[config.mk]
export PLATFORM = ihp-sg13g2
export DESIGN_NAME = ramp_adc_ctrl
export DESIGN_NICKNAME = d
export VERILOG_FILES = /design/src/rtl/ramp_adc_ctrl.sv
export SDC_FILE = /design/constraint.sdc
export NUM_CORES = 1
export LEC_CHECK = 0
export ABC_AREA = 1
export ABC_CLOCK_PERIOD_IN_PS = 1710
export BUFFER_PORTS_ARGS = -buffer_cell sg13g2_buf_2
export CAP_MARGIN = 5
export CORE_AREA = 18 18 81 84
export DETAILED_ROUTE_END_ITERATION = 6
export DIE_AREA = 0 0 99 102
export GPL_TIMING_DRIVEN = 0
export PLACE_DENSITY_LB_ADDON = 0.1
export SLEW_MARGIN = 20
export SYNTH_ARGS = -nofsm -noshare
export SYNTH_HDL_FRONTEND = slang
export SYNTH_SLANG_ARGS = --single-unit
export TNS_END_PERCENT = 100
[constraint.sdc]
create_clock -name clk -period 1.71 [get_ports clk]
set_input_delay 0.2565 -clock clk [delete_from_list [all_inputs] [get_ports clk]]
set_output_delay 0.2565 -clock clk [all_outputs]
set_load 0.05 [all_outputs]
[src/rtl/ramp_adc_ctrl.sv]
// ---------------------------------------------------------------------------
// ramp_adc_ctrl
//   Controller for a comparator-based ramp / integrating ADC. Each conversion
//   holds the analog cap in discharge for RST_CYCLES clocks, then releases it
//   to integrate while counting clocks until the comparator trips. The count
//   is latched as a sample and offered to the back end on a valid/ready
//   handshake. If the comparator never trips, the count saturates at MAXC and
//   the sample is flagged with ovf.
//
// Parameters
//   WIDTH       counter / sample width, MAXC = 2**WIDTH-1
//   RST_CYCLES  discharge duration in clocks (>= 1)
//
// Build option
//   CMP_SYNC2_EN  when defined, cmp passes through a 2-flop synchronizer
//                 instead of a single register (one extra cycle of
//                 cmp-to-capture latency, so a given trip instant reads one
//                 count higher). Ports and all other behaviour are unchanged.
//
// Ports
//   clk           in   system clock, posedge
//   rst_n         in   asynchronous active-low reset
//   en            in   1 = convert back-to-back, 0 = stop after current one
//   cmp           in   comparator output, asynchronous to clk
//   reset         out  cap control: 0 = discharge, 1 = integrate (registered)
//   b             out  live ramp count
//   sample        out  captured conversion result
//   sample_valid  out  sample holds an unconsumed result
//   sample_ready  in   consumer accepts sample this cycle
//   ovf           out  sample saturated at MAXC with no trip (qualified by
//                      sample_valid)
//
// FSM states
//   state       | meaning
//   ------------+----------------------------------------------------------
//   IDLE        | stopped, cap discharged, waiting for en
//   DISCHARGE   | cap held in discharge for RST_CYCLES clocks
//   INTEGRATE   | cap integrating, b counting until cmp_s or MAXC
//   HOLD        | result presented, cap discharged, waiting for handshake
// ---------------------------------------------------------------------------
module ramp_adc_ctrl #(
  parameter int WIDTH      = 5,
  parameter int RST_CYCLES = 2
) (
  input  logic             clk,
  input  logic             rst_n,
  input  logic             en,
  input  logic             cmp,
  output logic             reset,
  output logic [WIDTH-1:0] b,
  output logic [WIDTH-1:0] sample,
  output logic             sample_valid,
  input  logic             sample_ready,
  output logic             ovf
);

  localparam logic [1:0] S_IDLE      = 2'd0;
  localparam logic [1:0] S_DISCHARGE = 2'd1;
  localparam logic [1:0] S_INTEGRATE = 2'd2;
  localparam logic [1:0] S_HOLD      = 2'd3;

  localparam logic [WIDTH-1:0] MAXC = {WIDTH{1'b1}};

  // Discharge timer is a down-counter: loaded with RST_CYCLES-1 outside
  // DISCHARGE, terminal count zero ends the discharge phase.
  localparam int             TW       = (RST_CYCLES > 1) ? $clog2(RST_CYCLES) : 1;
  localparam logic [TW-1:0]  TMR_LOAD = TW'(RST_CYCLES - 1);

  logic [1:0]    state;
  logic [1:0]    state_nxt;
  logic [TW-1:0] tmr;
  logic          tmr_done;
  logic          cmp_s;
  logic          hit_sat;
  logic          capture;
  logic          handshake;

  // -------------------------------------------------------------------------
  // Comparator synchronizer
  // -------------------------------------------------------------------------
`ifdef CMP_SYNC2_EN
  logic cmp_meta;

  always_ff @(posedge clk or negedge rst_n) begin
    if (!rst_n) begin
      cmp_meta <= 1'b0;
      cmp_s    <= 1'b0;
    end else begin
      cmp_meta <= cmp;
      cmp_s    <= cmp_meta;
    end
  end
`else
  always_ff @(posedge clk or negedge rst_n) begin
    if (!rst_n) begin
      cmp_s <= 1'b0;
    end else begin
      cmp_s <= cmp;
    end
  end
`endif

  // -------------------------------------------------------------------------
  // Next-state logic
  // -------------------------------------------------------------------------
  assign tmr_done  = (tmr == '0);
  assign hit_sat   = (b == MAXC);
  assign capture   = (state == S_INTEGRATE) && (cmp_s || hit_sat);
  assign handshake = (state == S_HOLD) && sample_valid && sample_ready;

  always_comb begin
    state_nxt = state;
    case (state)
      S_IDLE:      if (en)       state_nxt = S_DISCHARGE;
      S_DISCHARGE: if (tmr_done) state_nxt = S_INTEGRATE;
      S_INTEGRATE: if (capture)  state_nxt = S_HOLD;
      S_HOLD:      if (handshake) state_nxt = en ? S_DISCHARGE : S_IDLE;
      default:     state_nxt = S_IDLE;
    endcase
  end

  // reset is decoded from the next state so the pin comes straight off a
  // flop and is high exactly while state == INTEGRATE.
  always_ff @(posedge clk or negedge rst_n) begin
    if (!rst_n) begin
      state <= S_IDLE;
      reset <= 1'b0;
    end else begin
      state <= state_nxt;
      reset <= (state_nxt == S_INTEGRATE);
    end
  end

  // -------------------------------------------------------------------------
  // Discharge timer
  // -------------------------------------------------------------------------
  always_ff @(posedge clk or negedge rst_n) begin
    if (!rst_n) begin
      tmr <= TMR_LOAD;
    end else if (state == S_DISCHARGE) begin
      if (!tmr_done) tmr <= tmr - 1'b1;
    end else begin
      tmr <= TMR_LOAD;
    end
  end

  // -------------------------------------------------------------------------
  // Ramp counter
  //   Counts only while integrating and not capturing; the capture edge
  //   clears it so b reads 0 for the whole of HOLD. Saturation is handled by
  //   the capture branch, so the counter never wraps.
  // -------------------------------------------------------------------------
  always_ff @(posedge clk or negedge rst_n) begin
    if (!rst_n) begin
      b <= '0;
    end else if ((state == S_INTEGRATE) && !capture) begin
      b <= b + 1'b1;
    end else begin
      b <= '0;
    end
  end

  // -------------------------------------------------------------------------
  // Sample register and handshake
  //   A comparator trip takes priority over saturation, so a trip landing
  //   exactly at MAXC reports a real result with ovf=0.
  // -------------------------------------------------------------------------
  always_ff @(posedge clk or negedge rst_n) begin
    if (!rst_n) begin
      sample       <= '0;
      ovf          <= 1'b0;
      sample_valid <= 1'b0;
    end else if (state == S_INTEGRATE) begin
      if (cmp_s) begin
        sample       <= b;
        ovf          <= 1'b0;
        sample_valid <= 1'b1;
      end else if (hit_sat) begin
        sample       <= MAXC;
        ovf          <= 1'b1;
        sample_valid <= 1'b1;
      end
    end else if (handshake) begin
      sample_valid <= 1'b0;
    end
  end

endmodule
# Word-level counts from Yosys, hierarchy flattened
# Cells that the tools add are included.
op_classes:
  n_reduce_logical: 11
  n_addsub: 2
  n_eq_ne: 6
  mux: 16
op_table:
  columns: ["cell", "count"]
  rows:
  - ["2-to-1 mux 5 bit", 3]
  - ["2-to-1 mux 1 bit", 8]
  - ["2-to-1 mux 2 bit", 4]
  - ["one-hot mux 2 bit (4 select lines)", 1]
  - ["== test 2 bit (second input constant)", 3]
  - ["adder 5 x 1 -> 5 bit (second input constant)", 1]
  - ["== test 5 bit (second input constant)", 1]
  - ["logical AND 1 bit", 4]
  - ["AND reduction 2 bit", 2]
  - ["nonzero test 2 bit", 2]
  - ["inequality test 3 bit (second input constant)", 1]
  - ["== test 2 x 1 -> 1 bit (second input constant)", 1]
  - ["zero test 2 bit", 1]
  - ["zero test 1 bit", 1]
  - ["logical OR 1 bit", 1]
  - ["subtractor 1 bit (second input constant)", 1]
totals:
  register_bits: 17
  in_bits: 5
  out_inout_bits: 13
  wordCells: 43

# Longest topological paths before layout
# Gate-level depths: netlist of run 1.
logic_depth:
  ltp_word: 6
  depth_mapped: 7
  depth_no_buf: 7

# Worst setup path after synthesis of run 1
# OpenSTA, ideal clock, no wires.
synth_timing:
  kind: "register -> register"
  from: "register b[0]"
  to: "register ovf"
  setup_time_ps: 121
  synth_period_minus_slack_ps: 1026
  path_stages_with_launch: 8
  path_buffers: 0
  required_ps: 1589
  arrival_ps: 906
  setup_slack_ps: 684
  path_cell_list: "dfrbpq_1 -> nand2_2 -> nor2b_2 -> nand3_1 -> nand2_2 -> nand2_2 -> nand2_1 -> nand2_1"
synth_via:
  elab_chain_cells: 3
synth_lines:
  columns: ["item", "line", "text"]
  rows:
  - ["start, declared", "50", "output logic [WIDTH-1:0] b,"]
  - ["start signal, assigned", "157", "b <= b + 1'b1;"]
  - ["== test 5 bit", "107", "assign hit_sat = (b == MAXC);"]
  - ["nonzero test 2 bit (no source line)", null, null]
  - ["AND reduction 2 bit (no source line)", null, null]
  - ["end signal, assigned", "171", "ovf <= 1'b0;"]
  - ["end signal, assigned", "176", "ovf <= 1'b0;"]
  - ["end signal, assigned", "180", "ovf <= 1'b1;"]
  - ["end, declared", "54", "output logic ovf"]
# No other way between the ends.
# A chain may end at the register's enable or synchronous reset.

# Final worst setup path of run 1
layout_timing:
  from: "register b[0]"
  to: "register sample[3]"
layout_via:
  elab_chain_cells: 3
layout_lines:
  columns: ["item", "line", "text"]
  rows:
  - ["== test 5 bit", "107", null]
  - ["nonzero test 2 bit (no source line)", null, null]
  - ["AND reduction 2 bit (no source line)", null, null]
  - ["end signal, assigned", "170", "sample <= '0;"]
  - ["end signal, assigned", "175", "sample <= b;"]
  - ["end signal, assigned", "179", "sample <= MAXC;"]
  - ["end, declared", "51", "output logic [WIDTH-1:0] sample,"]
# No other way between the ends.

==> results.md, run 1 <==
* Critical Path End Type: register
* Ant. Diodes at 0
* Top Layer Used: Metal4
* Global-route wire length before repair at approximately 3500 um
* Setup TNS at 0 ps
* Endpoint, Worst Hold: cmp_s
* Achievable Freq at 1020 MHz
* Hold Path Class: in -> reg
* Number of tapcells at 0
* Vias after detailed routing at 540
* Post-cts resize count at 0
* Final Max Tran Viols at 0
* Setup Buffers After CTS at 0
* Die area at approximately 10000 um2
* Leak at between 150 and 200 nW
* Routed Metal3 length at roughly 1100 um
* Share of cells above drive strength 1 at 0.267
* CP bufs+invs at 0
* Setup Skew at 7.15 ps
* Syn. warnings at 1
* Post-synthesis cell count at 78
* Arrival time worst endpoint at approximately 1100 ps
* RSZ-0062 raised after global routing: no
* Slowest stage delay, CP at between 200 and 250 ps
* Reg-to-Reg End: sample[3]
* Initial Util at 0.329
* Synthesis-to-layout area growth at 17.5%
* Hold Vio Cnt, Final at 0
* Min setup slack post-route at approximately 730 ps
* Max-fanout violation count at 0
* Chip Width at between 90 and 100 um
* Register area share after synthesis at 0.631
* Placed Area at ~1500 um2
* Vias in the first global route at 616
* Core ar. at roughly 4000 um2
* Net Switching at about 0.00040 W
* Worst vdd ir at between 4000 and 5000 uV
* Worst hold slack at 148 ps
* Status: complete, no violations
* Sw frac at 0.310
* Total track usage at 0.0341
* Root Driver: buf_2
* Initial drt markers at a little under 60
* Routed wire length per instance at around 20 um
* DIE HEIGHT at ~100 um
* Fin area at ~1500 um2
* Beginning of the worst register-to-register path: b[0]
* HPWL Detailed at 1620 um
* CP Launch Point: b[0]
* Hold_buf cts at 0
* TritonCTS buffer count at 5
* Slew headroom at 0.908
* Comb power frac at 0.297
* Worst R2R Setup Slack at about 730 ps
* DP Worst Slack at around 670 ps
* Crit-path leading delay family: simple AND/OR/NAND/NOR gates
* Most frequent cells in the layout: buf_2, nand2_1, dfrbpq_1
* Worst-path fanout max at 8
* Via/cell ratio at just over 5
* Syn avg cell area at about 17 um2
* PwrDens at approximately 840 nW/um2
* CTS H-tree lvls at 2
* Endpoints failing setup at 0
* Worst hold path depth at 1
* CP max-delay cell: dfrbpq_1
* Initial antenna violation count at 0
* Crit-path most repeated cell: nand2_2
* Net count, final at 109
* Fin util at 0.386
* CP cell instances: nand2_2, nor2b_2, nand3_1, nand2_2, nand2_2, nand2_1, nand2_1
* TritonCTS clock tree: built
* Worst Tran Pin Value at about 230 ps
* Worst skew pair latency at 190 ps
* Cells on worst reg2reg path at 7
* Clk slew on worst S/H paths at 60 ps
* Largest net degree at the start of global routing at 9
* Clock share of power at 0.120
* Post-Route WL at roughly 2100 um
* Remaining DRCs at 0
* I/O Buffers at 17
* Metal2 Routed Length at around 1000 um
* Routed Antenna Nets at 0
* Commonest non-fill, non-tap cell in the layout: buf_2
* Hold Path Origin: cmp
* Worst EP required at 1780 ps
* Drt pass-1 iters at 2
* Period utilisation layout at 0.571
* # rows at 17
* Post-synth cell types at 12
* Clock Path Buffers at 2
* P_int at ~0.0009 W
* Category of the most critical setup path: reg -> reg
* Fin crit period at 976 ps
* Total grt overflow at 0
* Clk sinks at 17
* Flop pwr share at 0.584
* Top Ports at 18
* Maxcap violations at 0
* GP Congestion at 0.474
* Synthesized Nets at 83
* Mapped cell area at 1320 um2
* Routed wl Metal4 at 8 um
* Worst Setup Start Kind: register
* Synth Register Bits at 17
area by class of cell:
cell class / instances / area [um2]
Fill cell: 275 / 2460
Sequential cell: 17 / 833
Multi-Input combinational cell: 51 / 432
Timing Repair Buffer: 19 / 169
Inverter: 10 / 54.4
Clock buffer: 5 / 45.4
Clock inverter: 3 / 16.3
worst register-to-register path, stage by stage, from the launching register on:
cell      delay (ps)
dfrbpq_1         230
nand2_2           90
nor2b_2           80
nand3_1          120
nand2_2          100
nand2_2          130
nand2_1           60
nand2_1           50
sequential cells by signal, indices dropped and copies added, names as in the netlist:
| signal | flops |
|---|---|
| b | 5 |
| sample | 5 |
| state | 2 |
| cmp_s | 1 |
| ovf | 1 |
| reset | 1 |
| sample_valid | 1 |
| tmr | 1 |
power by group through the flow:
| stage | clock network [W] | registers, W | logic (W) |
|---|---|---|---|
| floorplan | 0 | 0.000915 | 0.000134 |
| global placement | 0 | 0.000768 | 0.000392 |
| detailed placement | 0 | 0.000770 | 0.000394 |
| CTS | 0.000164 | 0.000761 | 0.000395 |
| global route | 0.000187 | 0.000770 | 0.000423 |
| finish | 0.000156 | 0.000760 | 0.000386 |
cell families after synthesis:
logic type	Yosys count	share of synthesized area
flip-flops	17	0.631
AND/OR/NAND/NOR	46	0.293
buffers and inverters	10	0.0413
AO/OA/AOI/OAI	5	0.0344
stage by stage:
step | total power [W] | instances
floorplan | 0.00105 | 78
global placement | 0.00116 | 95
detailed placement | 0.00116 | 97
CTS | 0.00132 | 105
global route | 0.00138 | 105
finish | 0.00130 | 105
per-layer routing:
layer | GRT usage | vias to the layer above
Metal1 | - | 310
Metal2 | 0.0724 | 226
Metal3 | 0.0643 | 4
Metal4 | 0 | 0
Metal5 | 0 | -
how the worst max path moves through the flow:
stage,endpoint,slack [ps],depth (start not counted)
after floorplan,ovf,680,7
after global placement,sample[4],720,7
after detailed placement,sample_valid,670,3
after CTS,sample[3],720,7
after global routing,sample[3],590,7
final,sample[3],730,7
cells in the mapped netlist:
| cell type | n | area [um2] |
|---|---|---|
| nand2_1 | 18 | 131 |
| a21oi_1 | 4 | 36.3 |
| nand2b_1 | 2 | 18.1 |
| nor3_1 | 4 | 36.3 |
| nor2b_1 | 1 | 9.07 |
| nor2b_2 | 2 | 25.4 |
| nand3_1 | 8 | 72.6 |
| nand2_2 | 4 | 43.5 |
| nor2_1 | 7 | 50.8 |
| inv_1 | 10 | 54.4 |
| o21ai_1 | 1 | 9.07 |
| dfrbpq_1 | 17 | 833 |
(Power assumes the default switching activity.)
==> inputs of run 2 (changes only) <==
--- a/config.mk
+++ b/config.mk
@@ -5,8 +5,8 @@
 export SDC_FILE = /design/constraint.sdc
 export NUM_CORES = 1
 export LEC_CHECK = 0
-export ABC_AREA = 1
-export ABC_CLOCK_PERIOD_IN_PS = 1710
+export ABC_AREA = 0
+export ABC_CLOCK_PERIOD_IN_PS = 1020
 export BUFFER_PORTS_ARGS = -buffer_cell sg13g2_buf_2
 export CAP_MARGIN = 5
 export CORE_AREA = 18 18 81 84
==> constraint.sdc (replaced) <==
create_clock -name clk -period 1.02 [get_ports clk]
set_input_delay 0.153 -clock clk [delete_from_list [all_inputs] [get_ports clk]]
set_output_delay 0.153 -clock clk [all_outputs]
set_load 0.05 [all_outputs]
==> results.md, run 2 <==
* FILL cells at 267 (-2.9%)
* Hold Path Origin: cmp
* CP cell instances: nand3b_1, buf_1, buf_1, nor2b_1, a21oi_1
* Via/cell ratio at 5.51 (+7.1%)
* Die area at 10100 um2 (unchanged)
* Ant. Diodes at 0 (unchanged)
* Post-synth top area cell: dfrbpq_1
* TritonCTS clock tree: built
* Min setup slack post-route at 135 ps (-599 ps)
* Placed Cells at 91 (-6.2%)
* Root Driver: buf_2
* Drt pass-1 iters at 4 (+2)
* Initial antenna violation count at 0 (unchanged)
* Leak at 154 nW (-0.85%)
* TritonCTS buffer count at 5 (unchanged)
* Clk sinks at 17 (unchanged)
* PwrDens at 727 nW/um2 (-13%)
* DP Worst Slack at 43.2 ps (-631 ps)
* CP max-delay cell: dfrbpq_1
* Arrival time worst endpoint at 950 ps (-100 ps)
* Synthesis-to-layout area growth at 19.9%
* Max-fanout violation count at 0 (unchanged)
* RSZ-0062 raised after global routing: no
* Initial drt markers at 12 (-80%)
* Endpoints failing setup at 0 (unchanged)
* Vias in the first global route at 629 (+2.1%)
* CTS H-tree lvls at 2 (unchanged)
* Critical Path End Type: register
* Vias after detailed routing at 551 (+2.0%)
* Crit-path most repeated cell: buf_1
* Category of the most critical setup path: reg -> reg
* Synth Register Bits at 17 (unchanged)
* Synthesized Nets at 76 (-8.4%)
* Worst vdd ir at 4480 uV (-0.97%)
* Overall power at 0.00116 W (-11%)
* P_int at 0.00100 W (+11%)
* Routed wire length per instance at 22.5 um (+11%)
* Syn avg cell area at 18.8 um2 (+11%)
* Routed Metal3 length at 1060 um (-6.0%)
* Worst hold slack at 49.8 ps (-98.0 ps)
* Net count, final at 104 (-4.6%)
* Achievable Freq at 1130 MHz (+10%)
* Slew headroom at 0.911 (+0.00224)
* Core ar. at 4010 um2 (unchanged)
* Number of tapcells at 0 (unchanged)
* Routed Antenna Nets at 0 (unchanged)
* Maxcap violations at 0 (unchanged)
* Clock Path Buffers at 2 (unchanged)
* Top cells by area, synth: dfrbpq_1, nor2_1, a21oi_1
* Top Layer Used: Metal4
* Setup Skew at 4.89 ps (-2.25 ps)
* Worst Setup Start Kind: register
* Top Ports at 18 (unchanged)
* CP Launch Point: state[0]
* Flop pwr share at 0.764 (+0.180)
* Biggest regs: b (5), sample (5), state (2)
* Status: complete, no violations
* GP Congestion at 0.455 (-3.9%)
* Non-Filler Instances at 100 (-4.8%)
* Worst EP required at 1090 ps (-690 ps)
* Slowest stage delay, CP at 230 ps (about the same)
* Setup TNS at 0 ps (unchanged)
* Post-Route WL at 2250 um (+5.3%)
* Total grt overflow at 0 (unchanged)
* Synth top area share at 0.625 (-0.00685)
* Register area share after synthesis at 0.625 (-0.00685)
* Worst Tran Pin Value at 224 ps (-5.63 ps)
* Post-synth top cells: dfrbpq_1, nor2_1, a21oi_1
* Period utilisation layout at 0.868 (+0.297)
* Remaining DRCs at 0 (unchanged)
* Final Max Tran Viols at 0 (unchanged)
* Share of cells above drive strength 1 at 0.300 (+0.0333)
* Post-synth cell types at 19 (+7)
* I/O Buffers at 17 (unchanged)
* Mapped cell area at 1330 um2 (+1.1%)
* Comb power frac at 0.017 (-0.280)
* HPWL Detailed at 1730 um (+7.2%)
* Post-synthesis cell count at 71 (-9.0%)
* Syn. warnings at 1 (unchanged)
* Hold Path Class: in -> reg
* Initial Util at 0.333 (+0.00362)
* Routed wl Metal4 at 14 um (+75%)
* Sw frac at 0.139 (-0.170)
* Worst skew pair latency at 190 ps (about the same)
* Most frequent cells in the layout: buf_2, dfrbpq_1, nor2_1
* Most used DFF post-synth: dfrbpq_1
* Hold Vio Cnt, Final at 0 (unchanged)
* Worst-path fanout max at 8 (unchanged)
* DIE HEIGHT at 102 um (unchanged)
* Largest net degree at the start of global routing at 9 (unchanged)
* Count leader, synth: dfrbpq_1
* Chip Width at 99 um (unchanged)
* Commonest non-fill, non-tap cell in the layout: buf_2
* Net Switching at 0.000162 W (-60%)
* # rows at 17 (unchanged)
* Global-route wire length before repair at 3840 um (+9.2%)
* Total track usage at 0.0362 (+0.00209)
* Beginning of the worst register-to-register path: state[0]
* Clock share of power at 0.219 (+0.099)
* Metal2 Routed Length at 1170 um (+18%)
* Fin crit period at 885 ps (-91.1 ps)
* Clk slew on worst S/H paths at 50 ps (about the same)
## run 2: final timing paths
kind / end / slack [ps] / cells past startpoint
max: sample[0] / 130 / 5
min: cmp_s / 50 / 1
max reg2reg: sample[0] / 130 / 5
min reg2reg: ovf / 290 / 2
max in group asynchronous: ovf / 320 / 3
min in group asynchronous: state[1] / 150 / 1
## run 2: repair_timing
item                                    CTS  global route
hold buffers                              0             0
setup buffers                             0             1
endpoints found under the setup margin    0             7
gates resized for setup                   0             1
## run 2: kinds of logic after synthesis
| kind of cell | share of synthesized area |
|---|---|
| AOI/OAI and AO/OA | 0.0870 |
| xor gates and xnor gates | 0.0435 |
| buffers and inverters | 0.0218 |
| DFF | 0.625 |
| muxes | 0.0136 |
| and+or+nand+nor | 0.210 |
## run 2: per-stage QoR
step	instance area [um2]	utilization
3_5_place_dp	1520	0.378
4_1_cts	1580	0.394
5_1_grt	1600	0.399
3_3_place_gp	1500	0.373
2_1_floorplan	1340	-
6_report	1600	0.399
## run 2: metal layers
| layer | up-vias | track usage |
|---|---|---|
| Metal1 | 303 | - |
| Metal2 | 242 | 0.0851 |
| Metal3 | 6 | 0.0617 |
| Metal5 | - | 0 |
| Metal4 | 0 | 0 |
## run 2: final cells by class
| cell class | count | area, um2 | share of cell area |
|---|---|---|---|
| plain buffers | 1 | 7.26 | 0.00454 |
| clock buffers | 5 | 45.4 | 0.0284 |
| clock inverters | 3 | 16.3 | 0.0102 |
| inverters | 4 | 21.8 | 0.0136 |
| multi-input cells | 49 | 477 | 0.299 |
| flip-flops and latches | 17 | 840 | 0.526 |
| repair buffers | 21 | 191 | 0.119 |
## run 2: power by group through the flow
stage / logic (W) / registers [W] / clock network, W
final: 0.0000195 / 0.000887 / 0.000255
after global routing: 0.0000228 / 0.000885 / 0.000300
after CTS: 0.0000197 / 0.000887 / 0.000266
after detailed placement: 0.0000197 / 0.000901 / 0
after global placement: 0.0000178 / 0.000901 / 0
after floorplan: 0.00000360 / 0.000901 / 0
## run 2: critical path: cells and delay by family (launching register included)
family                 cells  cell delay, ps
and+or+nand+nor            2             240
DFF                        1             230
AOI/OAI and AO/OA          1              70
buffers and inverters      2             230
==> inputs of run 3 (changes only) <==
--- a/config.mk
+++ b/config.mk
@@ -12,7 +12,6 @@
 export CORE_AREA = 18 18 81 84
 export DETAILED_ROUTE_END_ITERATION = 6
 export DIE_AREA = 0 0 99 102
-export GPL_TIMING_DRIVEN = 0
 export PLACE_DENSITY_LB_ADDON = 0.1
 export SLEW_MARGIN = 20
 export SYNTH_ARGS = -nofsm -noshare
==> results.md, run 3 (same netlist as run 2, synthesis figures left out) <==
* Category of the most critical setup path: reg -> reg
* Clk sinks at 17 (unchanged)
* Most frequent cells in the layout: buf_2, dfrbpq_1, nor2_1
* Achievable Freq at 1120 MHz (-0.69%)
* Post-Route WL at 2220 um (-1.0%)
* CTS H-tree lvls at 2 (unchanged)
* Worst EP required at 1080 ps (about the same)
* Leak at 155 nW (+0.65%)
* PwrDens at 737 nW/um2 (+1.4%)
* Setup TNS at 0 ps (unchanged)
* Ant. Diodes at 0 (unchanged)
* Worst hold slack at 51.9 ps (+2.11 ps)
* Die area at 10100 um2 (unchanged)
* Top Ports at 18 (unchanged)
* Crit-path leading delay family: simple AND/OR/NAND/NOR gates
* Worst Tran Pin Value at 232 ps (+7.54 ps)
* Hold Vio Cnt, Final at 0 (unchanged)
* Net count, final at 103 (-0.96%)
* Status: complete, no violations
* CP cell instances: nor2b_2, nand2b_1, o21ai_1
* Hold Path Class: in -> reg
* Clock Path Buffers at 2 (unchanged)
* Critical Path End Type: register
* Worst skew pair latency at 190 ps (about the same)
* Biggest regs: b (5), sample (5), state (2)
* Endpoints failing setup at 0 (unchanged)
* Worst-path fanout max at 7 (-1)
* Worst Setup Start Kind: register
* Slowest stage delay, CP at 250 ps (+20 ps)
* Period utilisation layout at 0.874 (+0.00605)
* Area occupied by multi-input gates at 472 um2 (-1.1%)
* I/O Buffers at 17 (unchanged)
* Arrival time worst endpoint at 950 ps (about the same)
* Core ar. at 4010 um2 (unchanged)
* CP bufs+invs at 0 (-2)
* RSZ-0062 raised after global routing: no
* Post-cts resize count at 0 (unchanged)
* Min setup slack post-route at 129 ps (-6.17 ps)
* Drt pass-1 iters at 4 (unchanged)
* Routed Antenna Nets at 0 (unchanged)
* # rows at 17 (unchanged)
* Chip Width at 99 um (unchanged)
* Initial drt markers at 44 (+32)
* Setup Skew at 4.06 ps (-0.838 ps)
* Commonest non-fill, non-tap cell in the layout: buf_2
* Number of tapcells at 0 (unchanged)
* CP max-delay cell: dfrbpq_1
* Worst vdd ir at 4170 uV (-6.9%)
* Max-fanout violation count at 0 (unchanged)
* GP Congestion at 0.456 (+0.26%)
* Synthesis-to-layout area growth at 18.9%
* Setup Buffers After CTS at 0 (unchanged)
* Share of cells above drive strength 1 at 0.293 (-0.00707)
* Via/cell ratio at 5.57 (+1.0%)
* FILL cells at 272 (+1.9%)
* Largest net degree at the start of global routing at 9 (unchanged)
* Register area at 840 um2 (unchanged)
* Total track usage at 0.0343 (-0.00188)
* Hold_buf cts at 0 (unchanged)
* DP Worst Slack at 89.9 ps (+46.7 ps)
* Root Driver: buf_2
* Clk slew on worst S/H paths at 60 ps (about the same)
* TritonCTS clock tree: built
* Initial antenna violation count at 0 (unchanged)
* Final Max Tran Viols at 0 (unchanged)
* Maxcap violations at 0 (unchanged)
* Fin crit period at 891 ps (+6.17 ps)
* Vias after detailed routing at 551 (unchanged)
* Initial Util at 0.333 (unchanged)
* TritonCTS buffer count at 5 (unchanged)
* Remaining DRCs at 0 (unchanged)
* Routed wire length per instance at 22.4 um (about the same)
* DIE HEIGHT at 102 um (unchanged)
* Total grt overflow at 0 (unchanged)
* Global-route wire length before repair at 3590 um (-6.7%)
* Vias in the first global route at 610 (-3.0%)
* Slew headroom at 0.908 (-0.00301)
* HPWL Detailed at 1670 um (-4.0%)
[run 3: metal layers]
| layer | vias to the layer above | part of all wire | GRT usage | wire length [um] |
|---|---|---|---|---|
| Metal5 | - | 0 | 0 | 0 |
| Metal4 | 0 | 0 | 0 | 0 |
| Metal1 | 300 | - | - | - |
| Metal3 | 0 | 0.49 | 0.0621 | 1080 |
| Metal2 | 251 | 0.51 | 0.0762 | 1140 |
[run 3: power breakdown]
group | switching, W | internal (W)
registers | 0.00000191 | 0.000885
clock network | 0.000156 | 0.000106
logic | 0.0000114 | 0.00000746
[run 3: through the flow]
| step | utilization | power [W] | area (um2) | cells |
|---|---|---|---|---|
| CTS | 0.392 | 0.00118 | 1570 | 98 |
| global placement | 0.376 | 0.000920 | 1510 | 90 |
| global route | 0.395 | 0.00121 | 1590 | 99 |
| floorplan | - | 0.000905 | 1340 | 71 |
| detailed placement | 0.376 | 0.000921 | 1510 | 90 |
| finish | 0.395 | 0.00117 | 1590 | 99 |
[run 3: final timing paths]
kind | start | to | slack (ps) | depth (start not counted)
worst max-delay path | state[1] | reset | 130 | 3
worst min-delay path | cmp | cmp_s | 50 | 1
worst max register to register | state[1] | reset | 130 | 3
worst min register to register | ovf | ovf | 290 | 2
max in group asynchronous | rst_n | state[1] | 590 | 2
min in group asynchronous | rst_n | cmp_s | 140 | 1
[run 3: cell type report]
cell class,count,area share
clock buffer,5,0.0286
multi-input combinational,49,0.297
inverter,4,0.0137
clock inverter,3,0.0103
sequential,17,0.530
timing repair buffer,21,0.120
